`config.mk`:
```
export PLATFORM = asap7
export DESIGN_NAME = mem_crc_ctrl_flat
export DESIGN_NICKNAME = d
export VERILOG_FILES = /design/src/rtl/mem_crc_ctrl_pkg.sv /design/src/rtl/mem_crc_ctrl_if.sv /design/src/rtl/mem_crc_ctrl_crc8_serial.sv /design/src/rtl/mem_crc_ctrl.sv /design/src/flat_wrapper.sv
export SDC_FILE = /design/constraint.sdc
export NUM_CORES = 1
export LEC_CHECK = 0
export ABC_AREA = 1
export BUFFER_PORTS_ARGS = -buffer_cell BUFx4_ASAP7_75t_R
export CORE_MARGIN = 2
export CORE_UTILIZATION = 61
export CORNER = TC
export DETAILED_ROUTE_END_ITERATION = 10
export HOLD_SLACK_MARGIN = 3.0
export PLACE_DENSITY_LB_ADDON = 0.3
export SYNTH_ARGS = -nofsm -noshare
export SYNTH_HDL_FRONTEND = slang
export SYNTH_SLANG_ARGS = --single-unit
```
`constraint.sdc`:
```
# times in ps, capacitances in fF
create_clock -name clk -period 748 [get_ports clk]
set_input_delay 149.6 -clock clk [delete_from_list [all_inputs] [get_ports clk]]
set_output_delay 149.6 -clock clk [all_outputs]
set_load 5 [all_outputs]
```
`src/rtl/mem_crc_ctrl_pkg.sv`:
```
// Shared constants and FSM state type for the CRC-protected memory controller.
package mem_access_pkg;

   localparam int unsigned DATA_W = 8;
   localparam int unsigned CRC_W  = 8;

   localparam logic [CRC_W-1:0] CRC8_POLY = 8'h07;
   localparam logic [CRC_W-1:0] CRC8_INIT = 8'h00;

   typedef enum logic [2:0] {
      ST_IDLE,
      ST_READ,
      ST_CAP,
      ST_CALC,
      ST_WRITE,
      ST_CHECK,
      ST_RESP
   } state_e;

endpackage

```
`src/rtl/mem_crc_ctrl_if.sv`:
```
// Requester and storage signals of the CRC memory controller.
// slave  : the controller side, master : requester plus storage side.
interface mem_crc_ctrl_if #(
   parameter int unsigned ADDR_W = 4
);

   logic                                                req_valid;
   logic                                                req_ready;
   logic                                                req_we;
   logic [ADDR_W-1:0]                                   req_addr;
   logic [mem_access_pkg::DATA_W-1:0]                   req_wdata;
   logic                                                rsp_valid;
   logic                                                rsp_ready;
   logic [mem_access_pkg::DATA_W-1:0]                   rsp_rdata;
   logic                                                rsp_err;
   logic                                                mem_we;
   logic                                                mem_re;
   logic [ADDR_W-1:0]                                   mem_addr;
   logic [mem_access_pkg::DATA_W+mem_access_pkg::CRC_W-1:0] mem_wdata;
   logic [mem_access_pkg::DATA_W+mem_access_pkg::CRC_W-1:0] mem_rdata;

   modport slave (
      input  req_valid, req_we, req_addr, req_wdata, rsp_ready, mem_rdata,
      output req_ready, rsp_valid, rsp_rdata, rsp_err,
             mem_we, mem_re, mem_addr, mem_wdata
   );

   modport master (
      output req_valid, req_we, req_addr, req_wdata, rsp_ready, mem_rdata,
      input  req_ready, rsp_valid, rsp_rdata, rsp_err,
             mem_we, mem_re, mem_addr, mem_wdata
   );

endinterface

```
`src/rtl/mem_crc_ctrl_crc8_serial.sv`:
```
// Bit-serial CRC-8 (poly 0x07, init 0x00, MSB first), one bit per enabled cycle.
module crc8_serial
   import mem_access_pkg::*;
(
   input  logic             clk,
   input  logic             rst,
   input  logic             clear,
   input  logic             enable,
   input  logic             bit_in,
   output logic [CRC_W-1:0] crc
);

   logic [CRC_W-1:0] crc_q;

   // LFSR update: shift left, fold in the polynomial when the outgoing bit differs from the input
   always_ff @(posedge clk or posedge rst) begin
      if (rst) begin
         crc_q <= CRC8_INIT;
      end else if (clear) begin
         crc_q <= CRC8_INIT;
      end else if (enable) begin
         crc_q <= {crc_q[CRC_W-2:0], 1'b0} ^ ((crc_q[CRC_W-1] ^ bit_in) ? CRC8_POLY : '0);
      end
   end

   assign crc = crc_q;

endmodule

```
`src/rtl/mem_crc_ctrl.sv`:
```
// CRC-protected memory access controller: writes store {data, crc8(data)},
// reads recompute the CRC over the stored data and flag a mismatch.
// Optional feature macro: MEM_CRC_ERR_CNT_EN adds a saturating err_cnt output.
module mem_crc_ctrl
   import mem_access_pkg::*;
#(
   parameter int unsigned ADDR_W = 4
)
(
   input  logic          clk,
   input  logic          rst,
   mem_crc_ctrl_if.slave bus
`ifdef MEM_CRC_ERR_CNT_EN
   ,
   output logic [7:0]    err_cnt
`endif
);

   state_e              state_q;
   logic                we_q;
   logic [ADDR_W-1:0]   addr_q;
   logic [DATA_W-1:0]   data_q;
   logic [DATA_W-1:0]   shift_q;
   logic [CRC_W-1:0]    crc_ref_q;
   logic [2:0]          cnt_q;
   logic                req_ready_q;
   logic                rsp_valid_q;
   logic [DATA_W-1:0]   rsp_rdata_q;
   logic                rsp_err_q;
   logic                mem_we_q;
   logic                mem_re_q;

   logic                crc_clear;
   logic                crc_en;
   logic [CRC_W-1:0]    crc;

   assign crc_clear = (state_q == ST_IDLE);
   assign crc_en    = (state_q == ST_CALC);

   crc8_serial u_crc (
      .clk    (clk),
      .rst    (rst),
      .clear  (crc_clear),
      .enable (crc_en),
      .bit_in (shift_q[DATA_W-1]),
      .crc    (crc)
   );

   // Command sequencer with registered handshake and storage strobes
   always_ff @(posedge clk or posedge rst) begin
      if (rst) begin
         state_q     <= ST_IDLE;
         we_q        <= 1'b0;
         addr_q      <= '0;
         data_q      <= '0;
         shift_q     <= '0;
         crc_ref_q   <= '0;
         cnt_q       <= '0;
         req_ready_q <= 1'b1;
         rsp_valid_q <= 1'b0;
         rsp_rdata_q <= '0;
         rsp_err_q   <= 1'b0;
         mem_we_q    <= 1'b0;
         mem_re_q    <= 1'b0;
      end else begin
         case (state_q)
            ST_IDLE: begin
               if (bus.req_valid) begin
                  we_q        <= bus.req_we;
                  addr_q      <= bus.req_addr;
                  data_q      <= bus.req_wdata;
                  shift_q     <= bus.req_wdata;
                  cnt_q       <= '0;
                  req_ready_q <= 1'b0;
                  if (bus.req_we) begin
                     state_q <= ST_CALC;
                  end else begin
                     state_q  <= ST_READ;
                     mem_re_q <= 1'b1;
                  end
               end
            end
            ST_READ: begin
               mem_re_q <= 1'b0;
               state_q  <= ST_CAP;
            end
            ST_CAP: begin
               data_q    <= bus.mem_rdata[DATA_W+CRC_W-1:CRC_W];
               shift_q   <= bus.mem_rdata[DATA_W+CRC_W-1:CRC_W];
               crc_ref_q <= bus.mem_rdata[CRC_W-1:0];
               cnt_q     <= '0;
               state_q   <= ST_CALC;
            end
            ST_CALC: begin
               shift_q <= {shift_q[DATA_W-2:0], 1'b0};
               cnt_q   <= cnt_q + 3'd1;
               if (cnt_q == 3'd7) begin
                  if (we_q) begin
                     state_q  <= ST_WRITE;
                     mem_we_q <= 1'b1;
                  end else begin
                     state_q <= ST_CHECK;
                  end
               end
            end
            ST_WRITE: begin
               mem_we_q    <= 1'b0;
               rsp_valid_q <= 1'b1;
               rsp_rdata_q <= '0;
               rsp_err_q   <= 1'b0;
               state_q     <= ST_RESP;
            end
            ST_CHECK: begin
               rsp_valid_q <= 1'b1;
               rsp_rdata_q <= data_q;
               rsp_err_q   <= (crc != crc_ref_q);
               state_q     <= ST_RESP;
            end
            ST_RESP: begin
               if (bus.rsp_ready) begin
                  rsp_valid_q <= 1'b0;
                  rsp_rdata_q <= '0;
                  rsp_err_q   <= 1'b0;
                  req_ready_q <= 1'b1;
                  state_q     <= ST_IDLE;
               end
            end
            default: begin
               state_q <= ST_IDLE;
            end
         endcase
      end
   end

   // The final CRC bit lands on the same edge that enters WRITE, so the
   // write word is formed from live registers gated by the strobe.
   assign bus.mem_wdata = mem_we_q ? {data_q, crc} : '0;
   assign bus.mem_we    = mem_we_q;
   assign bus.mem_re    = mem_re_q;
   assign bus.mem_addr  = addr_q;
   assign bus.req_ready = req_ready_q;
   assign bus.rsp_valid = rsp_valid_q;
   assign bus.rsp_rdata = rsp_rdata_q;
   assign bus.rsp_err   = rsp_err_q;

`ifdef MEM_CRC_ERR_CNT_EN
   logic [7:0] err_cnt_q;

   // Saturating count of CRC errors delivered to the requester
   always_ff @(posedge clk or posedge rst) begin
      if (rst) begin
         err_cnt_q <= '0;
      end else if ((state_q == ST_RESP) && bus.rsp_ready && rsp_err_q && (err_cnt_q != 8'hFF)) begin
         err_cnt_q <= err_cnt_q + 8'd1;
      end
   end

   assign err_cnt = err_cnt_q;
`endif

endmodule

```
`src/flat_wrapper.sv`:
```
// flat-port wrapper written by rule: the top's interface ports become plain ports
module mem_crc_ctrl_flat import mem_access_pkg::*;
#(
   parameter int unsigned ADDR_W = 4
)
  (clk, rst, bus_req_valid, bus_req_we, bus_req_addr, bus_req_wdata, bus_rsp_ready, bus_mem_rdata, bus_req_ready, bus_rsp_valid, bus_rsp_rdata, bus_rsp_err, bus_mem_we, bus_mem_re, bus_mem_addr, bus_mem_wdata);
  mem_crc_ctrl_if #(.ADDR_W(ADDR_W)) bus_i ();
  input  logic clk;
  input  logic rst;
  input wire logic [$bits(bus_i.req_valid)-1:0] bus_req_valid;
  input wire logic [$bits(bus_i.req_we)-1:0] bus_req_we;
  input wire logic [$bits(bus_i.req_addr)-1:0] bus_req_addr;
  input wire logic [$bits(bus_i.req_wdata)-1:0] bus_req_wdata;
  input wire logic [$bits(bus_i.rsp_ready)-1:0] bus_rsp_ready;
  input wire logic [$bits(bus_i.mem_rdata)-1:0] bus_mem_rdata;
  output wire logic [$bits(bus_i.req_ready)-1:0] bus_req_ready;
  output wire logic [$bits(bus_i.rsp_valid)-1:0] bus_rsp_valid;
  output wire logic [$bits(bus_i.rsp_rdata)-1:0] bus_rsp_rdata;
  output wire logic [$bits(bus_i.rsp_err)-1:0] bus_rsp_err;
  output wire logic [$bits(bus_i.mem_we)-1:0] bus_mem_we;
  output wire logic [$bits(bus_i.mem_re)-1:0] bus_mem_re;
  output wire logic [$bits(bus_i.mem_addr)-1:0] bus_mem_addr;
  output wire logic [$bits(bus_i.mem_wdata)-1:0] bus_mem_wdata;
  assign bus_i.req_valid = bus_req_valid;
  assign bus_i.req_we = bus_req_we;
  assign bus_i.req_addr = bus_req_addr;
  assign bus_i.req_wdata = bus_req_wdata;
  assign bus_i.rsp_ready = bus_rsp_ready;
  assign bus_i.mem_rdata = bus_mem_rdata;
  assign bus_req_ready = bus_i.req_ready;
  assign bus_rsp_valid = bus_i.rsp_valid;
  assign bus_rsp_rdata = bus_i.rsp_rdata;
  assign bus_rsp_err = bus_i.rsp_err;
  assign bus_mem_we = bus_i.mem_we;
  assign bus_mem_re = bus_i.mem_re;
  assign bus_mem_addr = bus_i.mem_addr;
  assign bus_mem_wdata = bus_i.mem_wdata;
  mem_crc_ctrl #(.ADDR_W(ADDR_W)) u_core (.clk(clk), .rst(rst), .bus(bus_i));
endmodule
```
# ---- Word-level counts from Yosys, hierarchy flattened
# Index checks and enable logic that the tools add are counted.
dict set report totals {
  elab_cells 78
  input_bits 33
  regBits 56
  output_inout_bits 33
}
dict set report classes {
  n_reduce_logical 19
  n_bitwise 2
  n_addsub 1
  n_eq_ne 13
  mux 29
}
# operator count
set op_table {}
lappend op_table {{$pmux W8 S3} 2}
lappend op_table {{$mux W8} 4}
lappend op_table {{$pmux W3 S6} 1}
lappend op_table {{$mux W16} 1}
lappend op_table {{$pmux W8 S2} 1}
lappend op_table {{$mux W3} 5}
lappend op_table {{$eq A3 B3 Y1 const B} 4}
lappend op_table {{$reduce_and A3 Y1} 4}
lappend op_table {{$reduce_bool A2 Y1} 6}
lappend op_table {{$reduce_and A2 Y1} 5}
lappend op_table {{$pmux W3 S3} 1}
lappend op_table {{$mux W1} 8}
lappend op_table {{$ne A2 B2 Y1 const B} 4}
lappend op_table {{$ne A8 B8 Y1} 1}
lappend op_table {{$pmux W1 S2} 4}
lappend op_table {{$xor A8 B3 Y8} 1}
lappend op_table {{$eq A3 B2 Y1 const B} 2}
lappend op_table {{$reduce_bool A3 Y1} 2}
lappend op_table {{$add A3 B1 Y3 const B} 1}
lappend op_table {{$eq A3 B1 Y1 const B} 1}
lappend op_table {{$logic_not A3 Y1} 1}
lappend op_table {{$pmux W1 S3} 1}
lappend op_table {{$mux W2} 1}
lappend op_table {{$ne A2 B1 Y1 const B} 1}
lappend op_table {{2 further kinds} 2}

# ---- Logic depth before layout (Yosys ltp)
# Gate-level depths: netlist of run 1.
dict set report depth {
  depth_word 5
  mapped_depth 8
  mapped_depth_nobuf 6
}

# ---- Modules after synthesis
# From an unflattened synthesis of run 1, not the netlist that was laid out.
dict set report hier_totals {
  cells_unflattened 323
  hier_area_um2 46.496
}
# module area_per_inst_um2 seq_area_each_um2 cells_per_inst instances
set by_module_without_submodules {}
lappend by_module_without_submodules {mem_crc_ctrl 40.387 18.196 282 1}
lappend by_module_without_submodules {crc8_serial 6.109 3.033 41 1}

# ---- Worst setup path before layout of run 1
# OpenSTA, ideal clock, no wires.
dict set report synth_path {
  path_type {register to output}
  startpoint {register u_core.mem_we_q (netlist: u_core.bus.mem_we)}
  endpoint {output port bus_mem_wdata[10]}
  arrival_time_ps 165.5
  setup_slack_ps 432.9
  required_time_ps 598.4
  n_path_buf 2
  path_stages_with_launch 4
  path_cell_list {DFFASRHQNx1 > BUFx2 > BUFx2 > NOR2x1}
}
dict set report synth_via {
  elab_chain_cells 1
}
# element line_no
set synth_lines {}
lappend synth_lines {{start, declared} mem_crc_ctrl.sv:30} ;# logic mem_we_q;
lappend synth_lines {{start signal, assigned} mem_crc_ctrl.sv:63} ;# mem_we_q <= 1'b0;
lappend synth_lines {{start signal, assigned} mem_crc_ctrl.sv:100} ;# mem_we_q <= 1'b1;
lappend synth_lines {{start signal, assigned} mem_crc_ctrl.sv:107} ;# mem_we_q <= 1'b0;
lappend synth_lines {{$mux W16} mem_crc_ctrl.sv:137} ;# assign bus.mem_wdata = mem_we_q ? {data_q, crc} : '0;
lappend synth_lines {{end, declared} flat_wrapper.sv:23} ;# output wire logic [$bits(bus_i.mem_wdata)-1:0] bus_mem_wdata;
# No other way between the ends.

# ---- Worst setup path after layout of run 1
dict set report layout_path {
  startpoint {register u_core.mem_we_q (netlist: u_core.bus.mem_we)}
  endpoint {output port bus_mem_wdata[8]}
}
# Same word-level chain as after synthesis.

==> results of run 1 <==
[flip-flops by register name, indices dropped and copies added, names as in the netlist]
name	cells
u_core.bus.rsp_valid	1
u_core.we_q	1
u_core.bus.req_ready	1
u_core.crc_ref_q	8
u_core.shift_q	8
u_core.bus.rsp_rdata	8
u_core.bus.rsp_err	1
u_core.cnt_q	3
u_core.state_q	3
u_core.bus.mem_re	1
u_core.bus.mem_we	1
u_core.u_crc.crc	8
u_core.bus.mem_addr	4
u_core.data_q	8
[kinds of logic after synthesis]
kind of cell	Yosys count
AO/OA/AOI/OAI	84
XOR/XNOR	9
buffers and inverters	51
flip-flops	56
other	1
AND/OR/NAND/NOR	101
[through the flow]
step | cells | utilization | area, um2 | hold WS, ps
6_report | 478 | 0.771 | 55.4 | 54.9
3_5_place_dp | 470 | 0.762 | 54.7 | 56.4
4_1_cts | 478 | 0.771 | 55.4 | 54.7
3_3_place_gp | 470 | 0.762 | 54.7 | 55.9
2_1_floorplan | 357 | - | 48.3 | 53.9
5_1_grt | 478 | 0.771 | 55.4 | 56.2
[per-layer routing]
metal / vias to the layer above / part of all wire / global-route usage
M2: 1699 / 0.35 / 0.143
M7: - / 0 / 0
M4: 45 / 0.10 / 0.0246
M6: 0 / 0 / 0
M5: 0 / 0.051 / 0.0245
M1: 1152 / - / -
M3: 195 / 0.50 / 0.140
[power by group through the flow]
stage,Clock (W),Combinational [W],Sequential [W]
final,0.0000402,0.000272,0.000192
after CTS,0.0000408,0.000273,0.000192
after global routing,0.0000436,0.000285,0.000196
after global placement,0,0.000268,0.000194
after floorplan,0,0.000268,0.000176
after detailed placement,0,0.000272,0.000196
[worst paths after layout]
path	start	to	slack (ps)	cells after the start
setup / recovery	u_core.bus.mem_we$_DFFE_PP0P_	bus_mem_wdata[8]	305	2
hold / removal	u_core.bus.rsp_rdata[5]$_DFFE_PP0P_	u_core.bus.rsp_rdata[5]$_DFFE_PP0P_	55	1
setup reg to reg	u_core.state_q[2]$_DFFE_PP0P_	u_core.u_crc.crc[0]$_DFFE_PP0P_	352	6
hold reg to reg	u_core.bus.rsp_rdata[5]$_DFFE_PP0P_	u_core.bus.rsp_rdata[5]$_DFFE_PP0P_	55	1
max in group asynchronous	rst	u_core.state_q[2]$_DFFE_PP0P_	530	3
min in group asynchronous	rst	u_core.bus.rsp_rdata[2]$_DFFE_PP0P_	108	2
[layout by cell type, fill, tap and decap left out, drive strengths merged, types with 3 or more instances in the layout]
cell,instances
TIEHI,56
AO21,18
NAND2,22
OR3,10
XOR2,9
AND2,5
BUF,74
AOI22,3
AND3,9
OAI22,17
INV,36
AOI21,6
NOR2,52
OAI21,32
DFFASRHQN,56
OA21,6
[final cells by class]
class | count | share of cell area
clock buffer | 8 | 0.0124
timing repair buffer | 66 | 0.121
tie | 56 | 0.0442
tap | 62 | 0.0326
sequential | 56 | 0.383
multi-input combinational | 194 | 0.376
inverter | 36 | 0.0310
==> results.sh, run 1 <==
export IMPL_grtUsageTotal=0.0680
export IMPL_clockBufferDepth=2
export IMPL_required_ps=598
export IMPL_syn_area_per_cell_um2=0.152
export IMPL_power_switching_w=0.000239
export IMPL_cp_arrival_ps=293
export IMPL_cts_tree="done"
export IMPL_worst_pin_slew_ps=208
export IMPL_layout_drive_gt1_share=0.262
export IMPL_postRouteAntennaNets=0
export IMPL_clock_sinks=56
export IMPL_finalClockSkew_ps=6.64
export IMPL_clk_latency_ps=59
export IMPL_p_leak_nw=37.0
export IMPL_num_antenna_cells=0
export IMPL_fin_total_pwr_w=0.000505
export IMPL_peakVddDrop_uv=2630
export IMPL_hp_class="reg2reg"
export IMPL_synth_area_um2=45.9
export IMPL_min_period_ps=443
export IMPL_status="finished, final reports clean"
export IMPL_cts_resized=0
export IMPL_p_int_w=0.000266
export IMPL_rsz0062_at_grt="no"
export IMPL_power_frac_clock=0.080
export IMPL_setup_viol=0
export IMPL_yosysTopAreaCell="DFFASRHQNx1"
export IMPL_worst_path_largest_cell_delay_ps=153
export IMPL_synthTopCellsByCount="DFFASRHQNx1, NOR2x1, INVx1, OAI21x1, NAND2x1"
export IMPL_maxCapViolCount=0
export IMPL_path_delay_family="flip-flops"
export IMPL_cp_max_fo=18
export IMPL_gp_congestion=0.565
export IMPL_m4_length_um=92
export IMPL_htreeDepth=2
export IMPL_routed_via_density=6.47
export IMPL_multi_input_area_um2=20.8
export IMPL_io_buffers=65
export IMPL_grt_pass1_wl_mm=1.45
export IMPL_yosysMostFrequentCell="DFFASRHQNx1"
export IMPL_yosysTopAreaCellShare=0.463
export IMPL_startpoint_type="flop"
export IMPL_pwr_share_seq=0.381
export IMPL_post_place_ws_ps=364
export IMPL_die_h_um=12.7
export IMPL_fin_ws_ps=305
export IMPL_ys_types=31
export IMPL_max_freq_ghz=2.26
export IMPL_p_per_area_nw_per_um2=9110
export IMPL_ys_seq_elements=56
export IMPL_routed_wl_um=889
export IMPL_cts_hold_buf=0
export IMPL_synth_simple_area_share=0.206
export IMPL_slew_viol_final=0
export IMPL_globalRoute_totalOverflow=0
export IMPL_pwr_share_comb=0.539
export IMPL_synth_compound_area_share=0.216
export IMPL_synthToLayoutAreaGrowth_pct=20.8
export IMPL_path_class="reg2out"
export IMPL_grt_max_degree=34
export IMPL_cpMaxStageDelayCell="DFFASRHQNx1"
export IMPL_dpl_hpwl_um=709
export IMPL_first_pass_iters=3
export IMPL_start_util=0.639
export IMPL_slew_headroom=0.351
export IMPL_synth_area_top_cells="DFFASRHQNx1, NOR2x1, OAI21x1, OAI22x1, NAND2x1"
export IMPL_post_drt_wl_per_cell_um=1.86
export IMPL_grt_pass1_vias=2850
export IMPL_ioPinCount=66
export IMPL_drcViolationCount=0
export IMPL_seqCellArea_um2=21.2
export IMPL_synthAdderAreaFrac=0
export IMPL_drt_iter0_drc=81
export IMPL_critPathBufInv=1
export IMPL_cts_inserted_buffers=5
export IMPL_wl_m3_um=444
export IMPL_path_cells="NOR2x1, BUFx4"
export IMPL_row_count=31
export IMPL_fillers=379
export IMPL_cp_end_kind="output port"
export IMPL_timing_setup_tns_ps=0
export IMPL_core_um2=71.9
export IMPL_nNetsFinal=448
export IMPL_syn_inst=302
export IMPL_ys_seq_area_frac=0.463
export IMPL_async_flop_share=1.00
export IMPL_wl_m2_um=307
export IMPL_synth_comb_area_leader="compound AO/OA/AOI/OAI gates"
export IMPL_num_vias=3091
export IMPL_fin_crit_sh=0.592
export IMPL_synthXorXnorAreaFrac=0.0314
export IMPL_die_area_um2=161
export IMPL_cts_setup_buffers=0
export IMPL_clockRootBuffer="BUFx2"
export IMPL_synth_top_flop_cell="DFFASRHQNx1"
export IMPL_clkSlewWorstSetupHoldPaths_ps=46
export IMPL_die_w_um=12.7
export IMPL_synth_warnings=1
export IMPL_switching_share=0.473
export IMPL_finalHoldViolCount=0
No activity file was read; power rests on OpenSTA's default activity.
==> run 2: changes to the inputs <==
--- a/config.mk
+++ b/config.mk
@@ -5,10 +5,10 @@
 export SDC_FILE = /design/constraint.sdc
 export NUM_CORES = 1
 export LEC_CHECK = 0
-export ABC_AREA = 1
+export ABC_AREA = 0
 export BUFFER_PORTS_ARGS = -buffer_cell BUFx4_ASAP7_75t_R
 export CORE_MARGIN = 2
-export CORE_UTILIZATION = 61
+export CORE_UTILIZATION = 56
 export CORNER = TC
 export DETAILED_ROUTE_END_ITERATION = 10
 export HOLD_SLACK_MARGIN = 3.0
==> constraint.sdc (replaced) <==
# times in ps, capacitances in fF
create_clock -name clk -period 454 [get_ports clk]
set_input_delay 90.8 -clock clk [delete_from_list [all_inputs] [get_ports clk]]
set_output_delay 90.8 -clock clk [all_outputs]
set_load 5 [all_outputs]
==> run 2 against run 1 <==
Clock power increased by 37%; hold slack lost 1.7 ps; non-clock buffer count rose by 2; sequential power is 71% higher; sequential share of layout area grew 1.1 points; clock skew decreased by 0.58 ps; total power rose by 83%.
==> results.sh, run 2 <==
export IMPL_drcViolationCount=0
export IMPL_layout_drive_gt1_share=0.365
export IMPL_path_class="reg2out"
export IMPL_cp_end_kind="output port"
export IMPL_synthToLayoutAreaGrowth_pct=22.0
export IMPL_postRouteAntennaNets=0
export IMPL_cts_hold_buf=0
export IMPL_clock_sinks=56
export IMPL_cp_arrival_ps=287
export IMPL_nNetsFinal=434
export IMPL_switching_share=0.435
export IMPL_rsz0062_at_grt="no"
export IMPL_fin_ws_ps=76.5
export IMPL_io_buffers=65
export IMPL_clockBufferDepth=2
export IMPL_r2r_setup_slack_ps=115
export IMPL_r2r_end="u_core.data_q[4]$_DFFE_PP0P_"
export IMPL_synth_area_um2=44.2
export IMPL_setup_viol=0
export IMPL_cts_tree="done"
export IMPL_htreeDepth=2
export IMPL_grt_pass1_vias=2818
export IMPL_globalRoute_totalOverflow=0
export IMPL_final_util=0.709
export IMPL_row_count=32
export IMPL_num_antenna_cells=0
export IMPL_maxCapViolCount=0
export IMPL_power_switching_w=0.000401
export IMPL_finalClockSkew_ps=6.05
export IMPL_endpoint="bus_mem_wdata[10]"
export IMPL_synth_area_top_cells="DFFASRHQNx1, OA21x2, OAI22x1, NAND2x1, XNOR2x2"
export IMPL_fin_crit_sh=0.832
export IMPL_p_leak_nw=36.0
export IMPL_ys_types=34
export IMPL_syn_area_per_cell_um2=0.153
export IMPL_gp_congestion=0.529
export IMPL_p_int_w=0.000521
export IMPL_min_period_ps=378
export IMPL_cts_setup_buffers=0
export IMPL_pwr_share_comb=0.583
export IMPL_max_freq_ghz=2.65
export IMPL_r2r_cells=4
export IMPL_place_inst=458
export IMPL_first_pass_iters=2
export IMPL_power_frac_clock=0.060
export IMPL_slew_headroom=0.385
export IMPL_p_per_area_nw_per_um2=17100
export IMPL_multi_input_area_um2=19.7
export IMPL_routed_via_density=6.60
export IMPL_fillers=407
export IMPL_cts_resized=0
export IMPL_status="finished, final reports clean"
export IMPL_post_drt_wl_per_cell_um=1.96
export IMPL_die_w_um=12.9
export IMPL_cts_inserted_buffers=5
export IMPL_ys_seq_area_frac=0.481
export IMPL_async_flop_share=1.00
export IMPL_timing_setup_tns_ps=0
export IMPL_die_h_um=12.9
export IMPL_ioPinCount=66
export IMPL_core_um2=76.0
export IMPL_final_cell_mix="BUFx4, DFFASRHQNx1, TIEHIx1"
export IMPL_grtUsageTotal=0.0665
export IMPL_clk_latency_ps=58
export IMPL_ys_seq_elements=56
export IMPL_pwr_share_seq=0.357
export IMPL_final_common_cell="BUFx4"
export IMPL_grt_max_degree=33
export IMPL_die_area_um2=166
export IMPL_instances_no_fill=464
export IMPL_yosysMostFrequentCell="DFFASRHQNx1"
export IMPL_crit_path_start="u_core.bus.mem_we$_DFFE_PP0P_"
export IMPL_yosysTopAreaCellShare=0.481
export IMPL_start_util=0.581
export IMPL_drt_iter0_drc=85
export IMPL_routed_wl_um=909
export IMPL_synth_warnings=1
export IMPL_clkSlewWorstSetupHoldPaths_ps=46
export IMPL_yosysTopAreaCell="DFFASRHQNx1"
export IMPL_seqCellArea_um2=21.2
export IMPL_worst_pin_slew_ps=197
export IMPL_required_ps=363
export IMPL_syn_inst=289
export IMPL_peakVddDrop_uv=4310
export IMPL_dpl_hpwl_um=705
export IMPL_startpoint_type="flop"
export IMPL_grt_pass1_wl_mm=1.45
export IMPL_num_vias=3061
export IMPL_synth_top_flop_cell="DFFASRHQNx1"
export IMPL_finalHoldViolCount=0
export IMPL_cp_max_fo=18
export IMPL_synthTopCellsByCount="DFFASRHQNx1, OA21x2, INVx1, NAND2x1, NOR2x1"
export IMPL_reg2reg_from="u_core.state_q[1]$_DFFE_PP0P_"
export IMPL_hp_class="in2reg"
export IMPL_slew_viol_final=0
export IMPL_post_place_ws_ps=131
export IMPL_clockRootBuffer="BUFx2"
-- run 2: changes by cell type after synthesis, sizes merged, moves of 3 or more --
cell / delta
XOR2: -9
OA21: +34
NOR2: -31
AOI21: -4
BUF: +3
OAI21: -27
INV: -7
XNOR2: +12
NAND2: +5
-- run 2: logic make-up after synthesis --
kind of cell | Yosys count | synth area share
AO/OA/AOI/OAI | 93 | 0.236
XOR/XNOR | 12 | 0.0436
buffers and inverters | 47 | 0.0726
flip-flops | 56 | 0.481
other | 1 | 0.000990
AND/OR/NAND/NOR | 80 | 0.166
-- run 2: worst max-delay path: stages, from the launching register on --
cell,delay (ps)
DFFASRHQNx1,148
NOR2x1,35
BUFx4,41
-- run 2: cell type report --
cell class	count	area share
Multi-Input combinational cell	185	0.365
Inverter	29	0.0246
Timing Repair Buffer	68	0.128
Tie cell	56	0.0455
Clock inverter	1	0.00135
Sequential cell	56	0.394
Tap cell	64	0.0346
Clock buffer	5	0.00676
-- run 2: power by group through the flow --
| stage | Clock, W | Sequential [W] | Combinational, W |
|---|---|---|---|
| after floorplan | 0 | 0.000303 | 0.000485 |
| after global placement | 0 | 0.000333 | 0.000531 |
| after detailed placement | 0 | 0.000335 | 0.000538 |
| after CTS | 0.0000558 | 0.000329 | 0.000540 |
| after global routing | 0.0000594 | 0.000335 | 0.000562 |
| final | 0.0000551 | 0.000329 | 0.000538 |
-- run 2: worst min-delay path by stage --
stage / start / to / cells after the start
global route: bus_mem_rdata[1] / u_core.crc_ref_q[1]$_DFFE_PP0P_ / 2
detailed placement: u_core.bus.rsp_rdata[6]$_DFFE_PP0P_ / u_core.bus.rsp_rdata[6]$_DFFE_PP0P_ / 1
finish: bus_mem_rdata[1] / u_core.crc_ref_q[1]$_DFFE_PP0P_ / 2
global placement: u_core.bus.rsp_err$_DFFE_PP0P_ / u_core.bus.rsp_err$_DFFE_PP0P_ / 1
CTS: bus_mem_rdata[2] / u_core.crc_ref_q[2]$_DFFE_PP0P_ / 2
floorplan: u_core.bus.rsp_err$_DFFE_PP0P_ / u_core.bus.rsp_err$_DFFE_PP0P_ / 1
-- run 2: stage by stage --
| step | hold WS, ps | area, um2 | power, W |
|---|---|---|---|
| CTS | 52.3 | 53.9 | 0.000925 |
| global route | 49.2 | 53.9 | 0.000957 |
| floorplan | 55.3 | 46.6 | 0.000788 |
| global placement | 57.0 | 53.5 | 0.000864 |
| detailed placement | 57.9 | 53.5 | 0.000873 |
| finish | 53.1 | 53.9 | 0.000922 |
-- run 2: per-layer routing --
layer | GRT usage | vias up | wire length [um] | share of wire
M1 | - | 1142 | - | -
M2 | 0.155 | 1668 | 334 | 0.37
M3 | 0.128 | 213 | 432 | 0.48
M4 | 0.0248 | 38 | 104 | 0.11
M5 | 0.0180 | 0 | 37 | 0.041
M6 | 0 | 0 | 0 | 0
M7 | 0 | - | 0 | 0
==> run 3: changes to the inputs <==
--- a/config.mk
+++ b/config.mk
@@ -8,7 +8,7 @@
 export ABC_AREA = 0
 export BUFFER_PORTS_ARGS = -buffer_cell BUFx4_ASAP7_75t_R
 export CORE_MARGIN = 2
-export CORE_UTILIZATION = 56
+export CORE_UTILIZATION = 51
 export CORNER = TC
 export DETAILED_ROUTE_END_ITERATION = 10
 export HOLD_SLACK_MARGIN = 3.0
==> constraint.sdc (replaced) <==
# times in ps, capacitances in fF
create_clock -name clk -period 330 [get_ports clk]
set_input_delay 66 -clock clk [delete_from_list [all_inputs] [get_ports clk]]
set_output_delay 66 -clock clk [all_outputs]
set_load 5 [all_outputs]
==> run 3 against run 2 <==
Count of clock-buffer cells in the layout rose by 2; global-route usage decreased by 0.63 points; critical path depth rose by 1; clock power is 72% higher; sequential power is 31% higher; sequential share of layout area shrank 0.84 points; die area grew 6.7%; largest cell class unchanged.
==> results.sh, run 3 (synthesized netlist as in run 2, its figures left out) <==
export IMPL_status="finished, final reports clean"
export IMPL_ioPinCount=66
export IMPL_cts_hold_buf=0
export IMPL_synthToLayoutAreaGrowth_pct=24.7
export IMPL_die_w_um=13.3
export IMPL_rsz0062_at_grt="no"
export IMPL_grt_pass1_wl_mm=1.42
export IMPL_p_leak_nw=37.5
export IMPL_path_class="reg2out"
export IMPL_startpoint_type="flop"
export IMPL_cp_arrival_ps=219
export IMPL_post_drt_wl_per_cell_um=1.85
export IMPL_power_switching_w=0.000555
export IMPL_num_antenna_cells=0
export IMPL_required_ps=264
export IMPL_routed_via_density=6.46
export IMPL_instances_no_fill=477
export IMPL_cts_resized=0
export IMPL_grt_util_m3=0.116
export IMPL_max_freq_ghz=3.51
export IMPL_slew_headroom=0.569
export IMPL_peakVddDrop_uv=6140
export IMPL_path_cells="BUFx3, NOR2x1, BUFx4"
export IMPL_cp_max_fo=11
export IMPL_die_area_um2=177
export IMPL_min_period_ps=285
export IMPL_finalHoldViolCount=0
export IMPL_switching_share=0.427
export IMPL_grt_pass1_vias=2797
export IMPL_grt_use_m4=0.0206
export IMPL_power_frac_clock=0.073
export IMPL_maxCapViolCount=0
export IMPL_clk_latency_ps=60
export IMPL_dpl_instance_area_um2=54.4
export IMPL_p_per_area_nw_per_um2=23600
export IMPL_routed_wl_um=882
export IMPL_final_common_cell="BUFx4"
export IMPL_timing_setup_tns_ps=0
export IMPL_layout_drive_gt1_share=0.382
export IMPL_place_inst=469
export IMPL_num_vias=3081
export IMPL_postRouteAntennaNets=0
export IMPL_final_util=0.669
export IMPL_cts_tree="done"
export IMPL_cp_end_kind="output port"
export IMPL_finalClockSkew_ps=6.55
export IMPL_dpl_hpwl_um=702
export IMPL_globalRoute_totalOverflow=0
export IMPL_cts_inserted_buffers=5
export IMPL_clock_sinks=56
export IMPL_busiest_layer="M2"
export IMPL_gp_congestion=0.563
export IMPL_hp_class="in2reg"
export IMPL_pwr_share_comb=0.596
export IMPL_first_pass_iters=4
export IMPL_clockBufferDepth=2
export IMPL_clockRootBuffer="BUFx2"
export IMPL_core_um2=82.3
export IMPL_cpMaxStageDelayCell="DFFASRHQNx1"
export IMPL_drcViolationCount=0
export IMPL_setup_viol=0
export IMPL_slew_viol_final=0
export IMPL_worst_pin_slew_ps=138
export IMPL_nNetsFinal=443
export IMPL_row_count=33
export IMPL_grt_max_degree=29
export IMPL_design_area_um2=55.1
export IMPL_die_h_um=13.3
export IMPL_fin_crit_sh=0.863
export IMPL_cts_setup_buffers=0
export IMPL_fillers=456
export IMPL_htreeDepth=2
export IMPL_p_int_w=0.000746
export IMPL_grt_use_m2=0.136
export IMPL_worst_path_largest_cell_delay_ps=68
export IMPL_grtUsageTotal=0.0602
export IMPL_final_cell_mix="BUFx4, DFFASRHQNx1, TIEHIx1"
export IMPL_start_util=0.537
export IMPL_io_buffers=65
export IMPL_pwr_share_seq=0.332
export IMPL_clkSlewWorstSetupHoldPaths_ps=49
export IMPL_drt_iter0_drc=81
## run 3: cell count changes in the layout (fill, tap and decap cells not counted)
cell | before | now
BUFx10 | 0 | 1
BUFx2 | 5 | 6
BUFx3 | 3 | 11
BUFx6f | 0 | 1
## run 3: power groups by stage
stage               clock [W]  combinational, W  sequential, W
floorplan                   0          0.000668       0.000417
global placement            0          0.000772       0.000439
detailed placement          0          0.000778       0.000441
CTS                 0.0000961          0.000779       0.000432
global route         0.000101          0.000810       0.000439
finish              0.0000947          0.000775       0.000432
## run 3: critical path: cells and delay by family, from the launching register on
kind / cells / cell delay, ps
buffers and inverters: 2 / 71
DFF: 1 / 68
and+or+nand+nor: 1 / 19
## run 3: worst paths after layout
path / from / endpoint / slack, ps / cells after the start
max in group asynchronous: rst / u_core.cnt_q[1]$_DFFE_PP0P_ / 208 / 3
worst min register to register: u_core.bus.rsp_rdata[7]$_DFFE_PP0P_ / u_core.bus.rsp_rdata[7]$_DFFE_PP0P_ / 56 / 1
worst max-delay path: u_core.bus.mem_we$_DFFE_PP0P_ / bus_mem_wdata[8] / 45 / 3
min in group asynchronous: rst / u_core.crc_ref_q[1]$_DFFE_PP0P_ / 31 / 2
worst min-delay path: bus_mem_rdata[3] / u_core.crc_ref_q[3]$_DFFE_PP0P_ / 27 / 2
worst max register to register: u_core.state_q[0]$_DFFE_PP0P_ / u_core.bus.mem_we$_DFFE_PP0P_ / 47 / 4
## run 3: metrics by stage
| step | worst slack [ps] | power [W] | hold slack, ps |
|---|---|---|---|
| after floorplan | 49.1 | 0.00108 | 55.3 |
| after CTS | 42.2 | 0.00131 | 25.2 |
| after detailed placement | 53.7 | 0.00122 | 57.7 |
| after global placement | 57.4 | 0.00121 | 57.2 |
| final | 45.1 | 0.00130 | 26.7 |
| after global routing | 34.3 | 0.00135 | 22.7 |
## run 3: cell type report
class                      count  area (um2)  area share
clock buffer                   7       0.642      0.0116
timing repair buffer          77        7.74       0.141
multi-input combinational    185        19.7       0.357
inverter                      29        1.33      0.0241
clock inverter                 1      0.0729     0.00132
tap                           66        1.92      0.0349
sequential                    56        21.2       0.385
tie                           56        2.45      0.0445
## run 3: routing by layer
| layer | part of all wire | routed length [um] | vias up |
|---|---|---|---|
| M4 | 0.098 | 86 | 44 |
| M3 | 0.48 | 420 | 207 |
| M7 | 0 | 0 | - |
| M2 | 0.37 | 326 | 1668 |
| M5 | 0.054 | 48 | 0 |
| M1 | - | - | 1162 |
| M6 | 0 | 0 | 0 |
